===== src/rtl/sign_extender_12to16_pkg.sv =====
// Shared constants and mode encodings for the 12-to-16 bit immediate widener.
package sign_extender_12to16_pkg;

  localparam int IN_W  = 12;
  localparam int OUT_W = 16;

  typedef enum logic [1:0] {
    MODE_SEXT     = 2'b00,
    MODE_ZEXT     = 2'b01,
    MODE_SEXT_SL1 = 2'b10,
    MODE_UPPER    = 2'b11
  } mode_e;

  // Replicates the sign bit of an immediate into an n-bit fill pattern
  // (returned right-aligned in a 4-bit field).
  function automatic logic [3:0] sign_fill(input logic sign);
    return sign ? 4'b1111 : 4'b0000;
  endfunction

endpackage


===== src/rtl/sign_extender_12to16_sext_core.sv =====
// Combinational mode mux that widens a 12-bit immediate to 16 bits.
// Only in_i[11] drives the fill in the sign-extending modes.
module sext_core
  import sign_extender_12to16_pkg::*;
(
  input  logic [IN_W-1:0]  in_i,
  input  logic [1:0]       mode_i,
  output logic [OUT_W-1:0] out_o
);

  logic [3:0] fill_s;

  assign fill_s = sign_fill(in_i[IN_W-1]);

  // Select the widened value for the requested extension mode.
  always_comb begin
    out_o = {fill_s, in_i};
    case (mode_e'(mode_i))
      MODE_SEXT:     out_o = {fill_s, in_i};
      MODE_ZEXT:     out_o = {4'b0000, in_i};
      MODE_SEXT_SL1: out_o = {fill_s[2:0], in_i, 1'b0};
      MODE_UPPER:    out_o = {in_i, 4'b0000};
      default:       out_o = {fill_s, in_i};
    endcase
  end

endmodule


===== src/rtl/sign_extender_12to16.sv =====
// Immediate widener: combinational result for the ALU operand mux plus a
// valid-qualified registered copy for pipelined consumers.
module sign_extender_12to16
  import sign_extender_12to16_pkg::*;
#(
  parameter int IN_W  = 12,
  parameter int OUT_W = 16
) (
  input  logic             clk,
  input  logic             rst_n,
  input  logic [IN_W-1:0]  in,
  input  logic [1:0]       mode,
  input  logic             in_valid,
  output logic [OUT_W-1:0] out,
  output logic [OUT_W-1:0] out_q,
  output logic             out_valid
);

  logic [OUT_W-1:0] ext_s;
  logic [OUT_W-1:0] out_q_d;
  logic [OUT_W-1:0] out_q_q;
  logic             out_valid_q;

  sext_core u_sext_core (
    .in_i   (in),
    .mode_i (mode),
    .out_o  (ext_s)
  );

  assign out = ext_s;

  // Capture the widened value only on qualified transfers; otherwise hold.
  always_comb begin
    if (in_valid) begin
      out_q_d = ext_s;
    end else begin
      out_q_d = out_q_q;
    end
  end

  // Register stage; reset wins over any transfer presented in the same cycle.
  always_ff @(posedge clk) begin
    if (!rst_n) begin
      out_q_q     <= 16'h0000;
      out_valid_q <= 1'b0;
    end else begin
      out_q_q     <= out_q_d;
      out_valid_q <= in_valid;
    end
  end

  assign out_q     = out_q_q;
  assign out_valid = out_valid_q;

endmodule


===== config.mk =====
export PLATFORM = ihp-sg13g2
export DESIGN_NAME = sign_extender_12to16
export DESIGN_NICKNAME = d
export VERILOG_FILES = /design/src/rtl/sign_extender_12to16_pkg.sv /design/src/rtl/sign_extender_12to16_sext_core.sv /design/src/rtl/sign_extender_12to16.sv
export SDC_FILE = /design/constraint.sdc
export NUM_CORES = 1
export LEC_CHECK = 0
export BUFFER_PORTS_ARGS = -buffer_cell sg13g2_buf_2
export CAP_MARGIN = 15
export CORE_AREA = 22 22 85 88
export CTS_CLUSTER_DIAMETER = 150
export DETAILED_ROUTE_END_ITERATION = 10
export DIE_AREA = 0 0 107 110
export PLACE_DENSITY_LB_ADDON = 0.08
export SYNTH_ARGS = -nofsm -noshare
export SYNTH_HDL_FRONTEND = slang
export SYNTH_SLANG_ARGS = --single-unit

===== constraint.sdc =====
create_clock -name clk -period 1.4 [get_ports clk]
set_input_delay 0.14 -clock clk [delete_from_list [all_inputs] [get_ports clk]]
set_output_delay 0.14 -clock clk [all_outputs]
set_load 0.005 [all_outputs]

## Word level (Yosys, flattened, before mapping)

Index checks and enable logic that the tools add are counted.

- Register bits: 17
- Input bits: 17
- Logic and storage cells: 8

- Equality and inequality tests: 3
- Muxes and demuxes: 2
- Reduce and logical (&&, ||, !) cells: 1

Operators with widths:

| operator | count |
|---|---|
| 16-bit one-hot mux with 4 select lines | 1 |
| 2-bit == test, second input constant | 2 |
| 4-bit two-way mux | 1 |
| 2-bit by 1-bit == test with 1-bit output, second input constant | 1 |
| 2-bit zero test | 1 |

## Logic depth before layout (Yosys ltp)

Gate-level depths: netlist (run 1).

- Depth in word-level cells: 2
- Mapped depth: 5
- Gate-level depth less buffers: 3

## Modules after synthesis

From an unflattened synthesis (run 1), not the netlist that was laid out.

- Cell total of the unflattened synthesis: 87
- Area, all modules: 1901.5 µm²

Modules (own cells, without submodules):

| module | instances | cells an instance | area an instance (µm²) | sequential area each (µm²) |
|---|---|---|---|---|
| sign_extender_12to16 | 1 | 54 | 1395.3 | 832.8 |
| sext_core | 1 | 33 | 506.2 | 0.0 |

## Least setup slack after synthesis (run 1)

No wires, ideal clock.

- Path kind: input-to-reg
- Start point: input port mode[1]
- End point: register out_q_q[1], in the netlist out_q[1]
- Library setup time: 0.122 ns
- Arrival time: 0.484 ns
- Data required time: 1.278 ns
- Setup slack: 0.795 ns
- Stages: 4
- Cells stage by stage: buf_8 nor2b_2 a21oi_2 a21oi_2

- Cells in the longest elaborated chain, start to end: 2

RTL lines:

| element | line | text |
|---|---|---|
| start: declaration | sign_extender_12to16.sv:12 | `input logic [1:0] mode,` |
| 2-bit == test, or another cell as far along | sign_extender_12to16_sext_core.sv:18 | `case (mode_e'(mode_i))` |
| 16-bit one-hot mux with 4 select lines * | sign_extender_12to16_sext_core.sv:18 |  |
| end signal: assignment | sign_extender_12to16.sv:47 | `out_q_q <= out_q_d;` |
| end: declaration | sign_extender_12to16.sv:21 | `logic [OUT_W-1:0] out_q_q;` |

Every way passes the cells marked *; elsewhere a longest branch is shown, timed or not.
A chain may end at the register's enable or synchronous reset.

## Final worst setup path (run 1)

- Start point: input port mode[1]
- End point: output port out[9]

- Cells in the longest elaborated chain, start to end: 2

RTL lines:

| element | line | text |
|---|---|---|
| 2-bit == test, or another cell as far along | sign_extender_12to16_sext_core.sv:18 |  |
| 16-bit one-hot mux with 4 select lines * | sign_extender_12to16_sext_core.sv:18 |  |
| end: declaration | sign_extender_12to16.sv:14 | `output logic [OUT_W-1:0] out,` |

Marks and branches as above.

==> flow_summary_export.csv, run 1 <==
group,metric,value,unit
run_status,outcome,"finished clean",
power,power,1.086,mW
detailed_routing,first_iter_violations,38,
worst_setup_path,reg2reg_from,"out_q[5]$_SDFFE_PN0P_",
clocking,clk_latency,0.19,ns
synthesis,yosysWarnings,1,
detailed_routing,route.metal4.wl,40,µm
sta,setup_violations,0,
layout,syn_to_final_growth,25.09,%
sta,min_period,0.9220,ns
floorplanning,num_rows,17,
detailed_routing,wl_metal3,2084,µm
detailed_routing,num_vias,1053,
placed_design,post-dp-hpwl,3785,µm
floorplanning,boundaryPins,50,
synthesis,synth.lib_cells_used.distinct,19,
clocking,cts_hold_buf,0,
detailed_routing,wl_metal2,2421,µm
clocking,cts_root_buf,"buf_2",
clocking,cts_buffer_depth,2,
global_routing,antenna_found_initial,0,
synthesis,synth.most_common_cell,"o21ai_1",
worst_setup_path,cp.arrival,0.78,ns
worst_setup_path,crit_start,"mode[1]",
layout,fin_util,62.91,%
power,power_density,427.2,nW/µm²
detailed_routing,first_pass_iters,4,
global_routing,grt_pass1_wl,6688,µm
worst_setup_path,worst_ep_required_time,1.26,ns
synthesis,synth_ff_type,"dfrbpq_1",
floorplanning,core,4041,µm²
hold_path,hold_start,"in[11]",
global_routing,overflow,0,
worst_setup_path,rr_worst_depth,3,
worst_setup_path,worstSetupEndpointType,"output pin",
synthesis,synth.avg_cell_area,15.05,µm²
floorplanning,fp.dieArea,11770,µm²
hold_path,hold_depth,3,
clocking,cts_setup_buffers,0,
sta,clock_skew,0,ns
synthesis,synth_area_leaders,"dfrbpq_1 (41%), o21ai_1 (9.8%), buf_8 (7.0%)",
power,leakagePower,105.8,nW
sta,grt_setup_unrepaired,"false",
worst_setup_path,crit_fanout,8,
synthesis,syn_area,2032,µm²
layout,diodes,0,
global_routing,grt_max_degree,9,
placed_design,gp_congestion,0.5120,
global_routing,gr-usage-all-layers,5.364,%
floorplanning,die_h,110,µm
clocking,post_cts_resized,0,
synthesis,synthCells,135,
clocking,h-tree-depth,2,
floorplanning,start_util,50.29,%
placed_design,dp_slack,0.4663,ns
floorplanning,die_w,107,µm
power,peakVddDrop,4.037,mV
job,maxCapViolations,0,
synthesis,synth-seq-cells,17,
worst_setup_path,crit_type,"in -> out",
hold_path,worstHoldPathType,"in -> reg",
sta,maxSlewHeadroom,85.54,%
sta,worst_slew_pin_slew,0.3626,ns
clocking,path_clk_slew,0.06,ns
detailed_routing,avgRoutedWirePerCell,21.82,µm
synthesis,synth_top_area_share,40.99,%
synthesis,synth_commonest_cells,"o21ai_1 (22), dfrbpq_1 (17), a21oi_1 (14), and2_1 (12), nor2b_1 (12)",
sta,fin_ws,0.4780,ns
clocking,cts_tree,"built",
synthesis,yosysSeqAreaShare,40.99,%
layout,final_nets,225,
sta,setup_tns,0,ns
layout,drive_above_1_share,30.14,%
sta,drv_fanout,0,
detailed_routing,vias_per_cell,5.038,
sta,fin_crit_sh,65.86,%
detailed_routing,ant_nets,0,
floorplanning,taps,0,
clocking,numCtsBuffers,5,
sta,fmax,1085,MHz
sta,final-max-slew-violation-count,0,
detailed_routing,drc,0,
global_routing,grt_pass1_vias,1068,
detailed_routing,drt_wl_total,4560,µm
synthesis,synth_area_leader_cell,"dfrbpq_1",
clocking,cts.sinks,17,
placed_design,io_buffers,49,
sta,finalHoldViolCount,0,
worst_setup_path,startpoint_type,"primary input",
-- metal layers --
metal   vias up  part of all wire (%)  global-route usage [%]
Metal1      595                     -                       -
Metal2      444                    53                   12.99
Metal3       12                    46                   8.885
Metal4        2                  0.88                       0
Metal5        -                  0.29                       0
-- power by group --
part,internal [mW],switching [mW],total (mW)
Sequential,0.690,0.00819,0.698
Combinational,0.0911,0.0982,0.189
Clock,0.0775,0.121,0.198
-- final cells by class --
class,count,area [µm²]
fill,233,1499
clock buffer,5,45.36
inverter,6,32.66
tie,17,123.4
timing repair buffer,62,538.9
sequential,17,832.8
clock inverter,3,16.33
multi-input combinational,99,952.6
-- registers in the layout, indices dropped and copies added (netlist names) --
name       cells
out_q         16
out_valid      1
-- critical path: stages --
cell and delay [ns]:
buf_2 0.09, buf_1 0.14, buf_1 0.18, nor2_1 0.07
a21oi_1 0.08, buf_2 0.09
-- final timing paths --
path,slack (ns),end
worst max-delay path,0.48,out[9]
worst min-delay path,0.14,out_q[15]$_SDFFE_PN0P_
worst max register to register,0.82,out_q[5]$_SDFFE_PN0P_
worst min register to register,0.31,out_q[15]$_SDFFE_PN0P_
-- cells by family (layout without fill, tap and decap cells) --
| family | Yosys count | in the layout | share of synthesized area, % |
|---|---|---|---|
| buf+inv | 18 | 76 | 11.79 |
| compound gates | 50 | 50 | 24.63 |
| flops | 17 | 17 | 40.99 |
| mux | 1 | 1 | 0.8930 |
| other cells | 1 | 17 | 0.3572 |
| simple gates | 48 | 48 | 21.34 |
-- stage by stage --
stage | instances | cell area, µm² | hold slack (ns)
2_1_floorplan | 151 | 2148 | 0.2368
3_3_place_gp | 201 | 2480 | 0.2906
3_5_place_dp | 201 | 2480 | 0.2945
4_1_cts | 209 | 2542 | 0.1361
5_1_grt | 209 | 2542 | 0.1373
6_report | 209 | 2542 | 0.1406
-- cells in the final DEF (no fill, tap or decap) --
cell / synthesis / layout
a21oi_2: 6 / 6
o21ai_1: 22 / 22
nand2b_1: 9 / 9
nand2_1: 1 / 1
nand3b_1: 1 / 1
nor2_1: 8 / 8
nor2b_2: 3 / 3
and2_1: 12 / 12
nor2b_1: 12 / 12
tiehi: 1 / 17
buf_2: 4 / 54
inv_1: 6 / 9
dfrbpq_1: 17 / 17
mux2_1: 1 / 1
buf_1: 0 / 13
nand3_1: 2 / 2
a22oi_1: 8 / 8
a21oi_1: 14 / 14
(Power assumes the default switching activity.)
==> inputs of run 2 (changes only) <==
--- a/config.mk
+++ b/config.mk
@@ -5,12 +5,13 @@
 export SDC_FILE = /design/constraint.sdc
 export NUM_CORES = 1
 export LEC_CHECK = 0
+export ABC_AREA = 1
 export BUFFER_PORTS_ARGS = -buffer_cell sg13g2_buf_2
 export CAP_MARGIN = 15
-export CORE_AREA = 22 22 85 88
+export CORE_AREA = 22 22 90 93
 export CTS_CLUSTER_DIAMETER = 150
 export DETAILED_ROUTE_END_ITERATION = 10
-export DIE_AREA = 0 0 107 110
+export DIE_AREA = 0 0 112 115
 export PLACE_DENSITY_LB_ADDON = 0.08
 export SYNTH_ARGS = -nofsm -noshare
 export SYNTH_HDL_FRONTEND = slang
==> constraint.sdc (replaced) <==
create_clock -name clk -period 0.8 [get_ports clk]
set_input_delay 0.08 -clock clk [delete_from_list [all_inputs] [get_ports clk]]
set_output_delay 0.08 -clock clk [all_outputs]
set_load 0.005 [all_outputs]
==> run 2 against run 1 <==
First-iteration DRC count grew 21%. Synthesized cell count grew 8.1%. Combinational power grew 71%. Area after synthesis shrank 4.2%. Cell count grew 5.7%. Worst hold slack lost 0.077 ns. Register-to-register slack lost 0.55 ns.
==> flow_summary_export.csv, run 2 <==
group,metric,value,unit
sta,final-max-slew-violation-count,0,
power,peakVddDrop,7.863,mV
synthesis,synth_ff_type,"dfrbpq_1",
layout,multiInputGateArea,851.0,µm²
sta,fmax,1367,MHz
global_routing,grt_max_degree,9,
synthesis,synth.avg_cell_area,13.33,µm²
detailed_routing,avgRoutedWirePerCell,20.84,µm
clocking,cts_hold_buf,0,
layout,layout_commonest_cell,"buf_2",
sta,drv_fanout,0,
placed_design,io_buffers,49,
detailed_routing,ant_nets,0,
sta,setup_violations,0,
clocking,numCtsBuffers,5,
clocking,cts.sinks,17,
global_routing,grt_pass1_vias,1115,
detailed_routing,first_pass_iters,4,
power,combPwrFrac,17.1,%
synthesis,yosysSeqAreaShare,42.78,%
sta,grt_setup_unrepaired,"false",
clocking,path_clk_slew,0.05,ns
layout,n_fill_cell,310,
layout,final_nets,237,
worst_setup_path,rr_worst_depth,3,
sta,clock_skew,0,ns
worst_setup_path,cp.arrival,0.65,ns
worst_setup_path,crit_fanout,8,
power,pwr-share-seq,64.6,%
worst_setup_path,timing.rr.end,"out_q[7]$_SDFFE_PN0P_",
layout,fin_cells,221,
power,swShare,20.85,%
detailed_routing,vias_per_cell,4.810,
global_routing,gr-usage-all-layers,5.216,%
synthesis,synth_area_leader_cell,"dfrbpq_1",
power,pwr-share-clk,18.3,%
sta,fin_crit_sh,91.41,%
synthesis,synth_top_area_share,42.78,%
sta,finalHoldViolCount,0,
power,power_density,750.9,nW/µm²
power,power.internal,1.497,mW
clocking,cts_root_buf,"buf_2",
floorplanning,taps,0,
global_routing,overflow,0,
layout,diodes,0,
worst_setup_path,slowest_delay,0.11,ns
worst_setup_path,crit_type,"in -> out",
synthesis,synth_area_leaders,"dfrbpq_1 (43%), nand2_1 (7.8%), o21ai_1 (7.0%)",
floorplanning,boundaryPins,50,
synthesis,synth.most_common_cell,"nand2_1",
synthesis,synth.lib_cells_used.distinct,17,
worst_setup_path,worstPathCellList,"buf_2 > inv_2 > buf_2 > nand2_1 > nand2_1 > or2_1 > buf_2",
synthesis,synthCells,146,
clocking,cts_buffer_depth,2,
floorplanning,core,4605,µm²
detailed_routing,drt_wl_total,4606,µm
worst_setup_path,startpoint_type,"primary input",
hold_path,worstHoldPathType,"in -> reg",
floorplanning,die_h,115,µm
layout,largest_reg_flops,16,
synthesis,yosysWarnings,1,
layout,drive_above_1_share,28.51,%
hold_path,hold_start,"in_valid",
job,maxCapViolations,0,
sta,fin_ws,0.06869,ns
synthesis,synth-seq-cells,17,
layout,mostFrequentLayoutCells,"buf_2 (59), inv_1 (21), nand2_1 (21)",
floorplanning,num_rows,18,
power,switchingPower,394.3,µW
hold_path,hold_depth,2,
placed_design,dpl.cell_count,213,
global_routing,antenna_found_initial,0,
synthesis,syn_area,1947,µm²
hold_path,hold_end,"out_q[0]$_SDFFE_PN0P_",
floorplanning,start_util,42.28,%
sta,worst_slew_pin_slew,0.1906,ns
worst_setup_path,crit_buf_inv,4,
worst_setup_path,crit_top_cell,"buf_2",
floorplanning,die_w,112,µm
worst_setup_path,worst_ep_required_time,0.72,ns
clocking,h-tree-depth,2,
worst_setup_path,crit_start,"mode[1]",
clocking,clk_latency,0.19,ns
layout,regArea,832.8,µm²
run_status,outcome,"finished clean",
synthesis,synth_commonest_cells,"nand2_1 (21), inv_1 (18), dfrbpq_1 (17), nor2_1 (16), o21ai_1 (15)",
worst_setup_path,worstSetupEndpointType,"output pin",
detailed_routing,num_vias,1063,
layout,syn_to_final_growth,29.36,%
sta,maxSlewHeadroom,92.40,%
worst_setup_path,slowest_stage,"buf_2",
placed_design,post-dp-hpwl,3832,µm
sta,min_period,0.7313,ns
floorplanning,fp.dieArea,12880,µm²
clocking,cts_setup_buffers,0,
placed_design,gp_congestion,0.5345,
power,leakagePower,135.3,nW
worst_setup_path,reg2reg_from,"out_q[7]$_SDFFE_PN0P_",
worst_setup_path,crit_family,"buffers and inverters",
placed_design,dp_slack,0.05559,ns
detailed_routing,drc,0,
worst_setup_path,regToRegSetupSlack,0.27,ns
global_routing,grt_pass1_wl,6984,µm
detailed_routing,first_iter_violations,46,
sta,setup_tns,0,ns
clocking,cts_tree,"built",
## run 2: changes by cell type in the layout (fill, tap and decap cells not counted), sizes merged, moves of 9 or more
cell | previous run | this run
nand2 | 1 | 22
inv | 9 | 23
and2 | 12 | 0
a21oi | 20 | 10
nand2b | 9 | 0
## run 2: logic make-up (layout without fill, tap and decap cells)
kind of cell | after synthesis | count (layout) | share of synthesized area, %
simple gates | 76 | 76 | 32.06
flops | 17 | 17 | 42.78
compound gates | 25 | 25 | 11.65
other cells | 1 | 17 | 0.3728
buf+inv | 27 | 86 | 13.14
## run 2: how the worst max path moves through the flow
stage,to,cells after the start
final,out[4],7
after global routing,out[11],6
after CTS,out[11],6
after detailed placement,out[11],6
after global placement,out[11],6
after floorplan,out_q[1]$_SDFFE_PN0P_,6
## run 2: area by class of cell
cell class	instances	area share, %
repair buffers	58	20.89
inverters	20	4.899
multi-input cells	101	33.79
flip-flops and latches	17	33.07
tie cells	17	4.899
clock inverters	3	0.6484
clock buffers	5	1.801
## run 2: metrics by stage
step / hold slack (ns) / cell area (µm²) / total power, mW / util (%)
5_1_grt: 0.04574 / 2518 / 1.990 / 54.69
3_5_place_dp: 0.2649 / 2455 / 1.570 / 53.31
3_3_place_gp: 0.2620 / 2455 / 1.566 / 53.31
4_1_cts: 0.06115 / 2517 / 1.911 / 54.65
2_1_floorplan: 0.2017 / 2063 / 1.420 / -
6_report: 0.06388 / 2518 / 1.891 / 54.69
## run 2: power groups by stage
stage          registers (mW)  logic [mW]  clock network, mW
3_5_place_dp             1.24       0.329                  0
5_1_grt                  1.22       0.365              0.402
6_report                 1.22       0.323              0.347
3_3_place_gp             1.24       0.326                  0
2_1_floorplan            1.24       0.179                  0
4_1_cts                  1.22       0.331              0.360
## run 2: routing by layer
metal,GRT usage [%],up-vias,routed length (µm)
Metal2,13.19,457,2424
Metal3,8.366,6,2120
Metal5,0,-,0
Metal4,0,0,60
Metal1,-,600,-
## run 2: what timing repair did
action | in CTS | in global routing
hold endpoints to repair | 0 | 0
setup endpoints to repair | 0 | 2
gates resized for setup | 0 | 1
==> inputs of run 3 (changes only) <==
--- a/config.mk
+++ b/config.mk
@@ -12,6 +12,7 @@
 export CTS_CLUSTER_DIAMETER = 150
 export DETAILED_ROUTE_END_ITERATION = 10
 export DIE_AREA = 0 0 112 115
+export MAX_ROUTING_LAYER = Metal4
 export PLACE_DENSITY_LB_ADDON = 0.08
 export SYNTH_ARGS = -nofsm -noshare
 export SYNTH_HDL_FRONTEND = slang
==> run 3 against run 2 <==
First-iteration DRC count up 50%. Die area unchanged. Sequential cell count unchanged. Cell count unchanged. Fmax down 0.14%. Non-clock buffer count unchanged. Setup slack worse by 0.0011 ns. Routed wire length up 0.35%. Combinational power about the same. Clock power about the same. Core utilization unchanged. Via count up 0.85%. Highest routed layer unchanged.
==> flow_summary_export.csv, run 3 (synthesis results as in run 2) <==
group,metric,value,unit
power,power_density,751.7,nW/µm²
worst_setup_path,worst_ep_required_time,0.72,ns
layout,n_fill_cell,310,
layout,largest_reg_flops,16,
layout,diodes,0,
detailed_routing,avgRoutedWirePerCell,20.91,µm
floorplanning,taps,0,
sta,grt_setup_unrepaired,"false",
clocking,clk_latency,0.19,ns
worst_setup_path,crit_fanout,8,
global_routing,grt_pass1_wl,7005,µm
global_routing,grt_pass1_vias,1126,
sta,final-max-slew-violation-count,0,
layout,layout_commonest_cell,"buf_2",
sta,setup_violations,0,
detailed_routing,first_iter_violations,69,
hold_path,worstHoldPathType,"in -> reg",
layout,mostFrequentLayoutCells,"buf_2 (59), inv_1 (21), nand2_1 (21)",
sta,finalHoldViolCount,0,
sta,fmax,1365,MHz
worst_setup_path,setup.worst_path.end,"out[4]",
global_routing,grt_max_degree,9,
floorplanning,core,4605,µm²
run_status,outcome,"finished clean",
clocking,numCtsBuffers,5,
layout,final_nets,237,
sta,fin_crit_sh,91.55,%
sta,drv_fanout,0,
worst_setup_path,worstSetupEndpointType,"output pin",
worst_setup_path,crit_type,"in -> out",
clocking,cts_tree,"built",
global_routing,gr-usage-all-layers,7.344,%
power,power,1.893,mW
clocking,path_clk_slew,0.05,ns
worst_setup_path,startpoint_type,"primary input",
detailed_routing,first_pass_iters,4,
global_routing,antenna_found_initial,0,
floorplanning,die_h,115,µm
clocking,cts_setup_buffers,0,
sta,maxSlewHeadroom,92.31,%
layout,regArea,832.8,µm²
worst_setup_path,crit_start,"mode[1]",
placed_design,io_buffers,49,
layout,multiInputGateArea,851.0,µm²
placed_design,gp_congestion,0.6662,
worst_setup_path,reg2reg_from,"out_q[7]$_SDFFE_PN0P_",
clocking,cts.sinks,17,
floorplanning,start_util,42.28,%
worst_setup_path,regToRegSetupSlack,0.26,ns
sta,setup_tns,0,ns
detailed_routing,num_vias,1072,
floorplanning,fp.dieArea,12880,µm²
sta,clock_skew,0,ns
worst_setup_path,cp.arrival,0.65,ns
power,leakagePower,135.3,nW
worst_setup_path,rr_worst_depth,3,
detailed_routing,ant_nets,0,
job,maxCapViolations,0,
clocking,cts_root_buf,"buf_2",
placed_design,post-dp-hpwl,3832,µm
sta,worst_slew_pin_slew,0.1928,ns
sta,min_period,0.7324,ns
power,peakVddDrop,8.101,mV
detailed_routing,drt_wl_total,4622,µm
clocking,h-tree-depth,2,
clocking,cts_buffer_depth,2,
detailed_routing,vias_per_cell,4.851,
floorplanning,num_rows,18,
worst_setup_path,timing.rr.end,"out_q[7]$_SDFFE_PN0P_",
detailed_routing,drc,0,
floorplanning,die_w,112,µm
layout,syn_to_final_growth,29.36,%
floorplanning,boundaryPins,50,
layout,drive_above_1_share,28.51,%
global_routing,overflow,0,
==> run 3: cell counts in the layout (fill, tap and decap cells not counted) <==
Identical to the previous run, type by type.
==> run 3: worst min path at each step <==
stage / from / end / slack, ns / depth (start not counted)
6_report: in_valid / out_q[0]$_SDFFE_PN0P_ / 0.06 / 2
5_1_grt: in_valid / out_valid$_SDFF_PN0_ / 0.04 / 3
4_1_cts: in_valid / out_q[0]$_SDFFE_PN0P_ / 0.06 / 2
3_5_place_dp: in_valid / out_q[0]$_SDFFE_PN0P_ / 0.26 / 2
3_3_place_gp: in_valid / out_q[0]$_SDFFE_PN0P_ / 0.26 / 2
2_1_floorplan: in[11] / out_q[15]$_SDFFE_PN0P_ / 0.20 / 2
==> run 3: worst max-delay path, cell delays in order <==
cell	delay, ns
buf_2	0.11
inv_2	0.06
buf_2	0.11
nand2_1	0.05
nand2_1	0.07
or2_1	0.11
buf_2	0.08
==> run 3: final cells by class <==
class                   count  area share, %
inverters                  20          4.899
flip-flops and latches     17          33.07
clock inverters             3         0.6484
multi-input cells         101          33.79
repair buffers             58          20.89
clock buffers               5          1.801
tie cells                  17          4.899
==> run 3: per-stage QoR <==
| step | setup slack, ns | utilization, % | cell area (µm²) | hold WS (ns) | std cells |
|---|---|---|---|---|---|
| after global placement | 0.07063 | 53.31 | 2455 | 0.2620 | 213 |
| after floorplan | 0.1901 | - | 2063 | 0.2017 | 162 |
| after global routing | 0.009699 | 54.69 | 2518 | 0.04492 | 221 |
| after CTS | 0.04336 | 54.65 | 2517 | 0.06115 | 221 |
| after detailed placement | 0.05559 | 53.31 | 2455 | 0.2649 | 213 |
| final | 0.06764 | 54.69 | 2518 | 0.06480 | 221 |
==> run 3: layer usage <==
layer   GRT usage, %  up-vias  wire, µm
Metal2         12.80      462      2427
Metal5             -        -         0
Metal4             0        0        64
Metal1             -      600         -
Metal3         8.704       10      2130
==> run 3: power by group <==
group	internal (mW)	switching [mW]
Combinational	0.155	0.169
Sequential	1.21	0.0157
Clock	0.136	0.212
Total	1.50	0.397
==> run 3: what timing repair did <==
| item | CTS | global route |
|---|---|---|
| hold endpoints to repair | 0 | 0 |
| gates resized for setup | 0 | 1 |
| endpoints found under the setup margin | 0 | 2 |
| hold buffers | 0 | 0 |
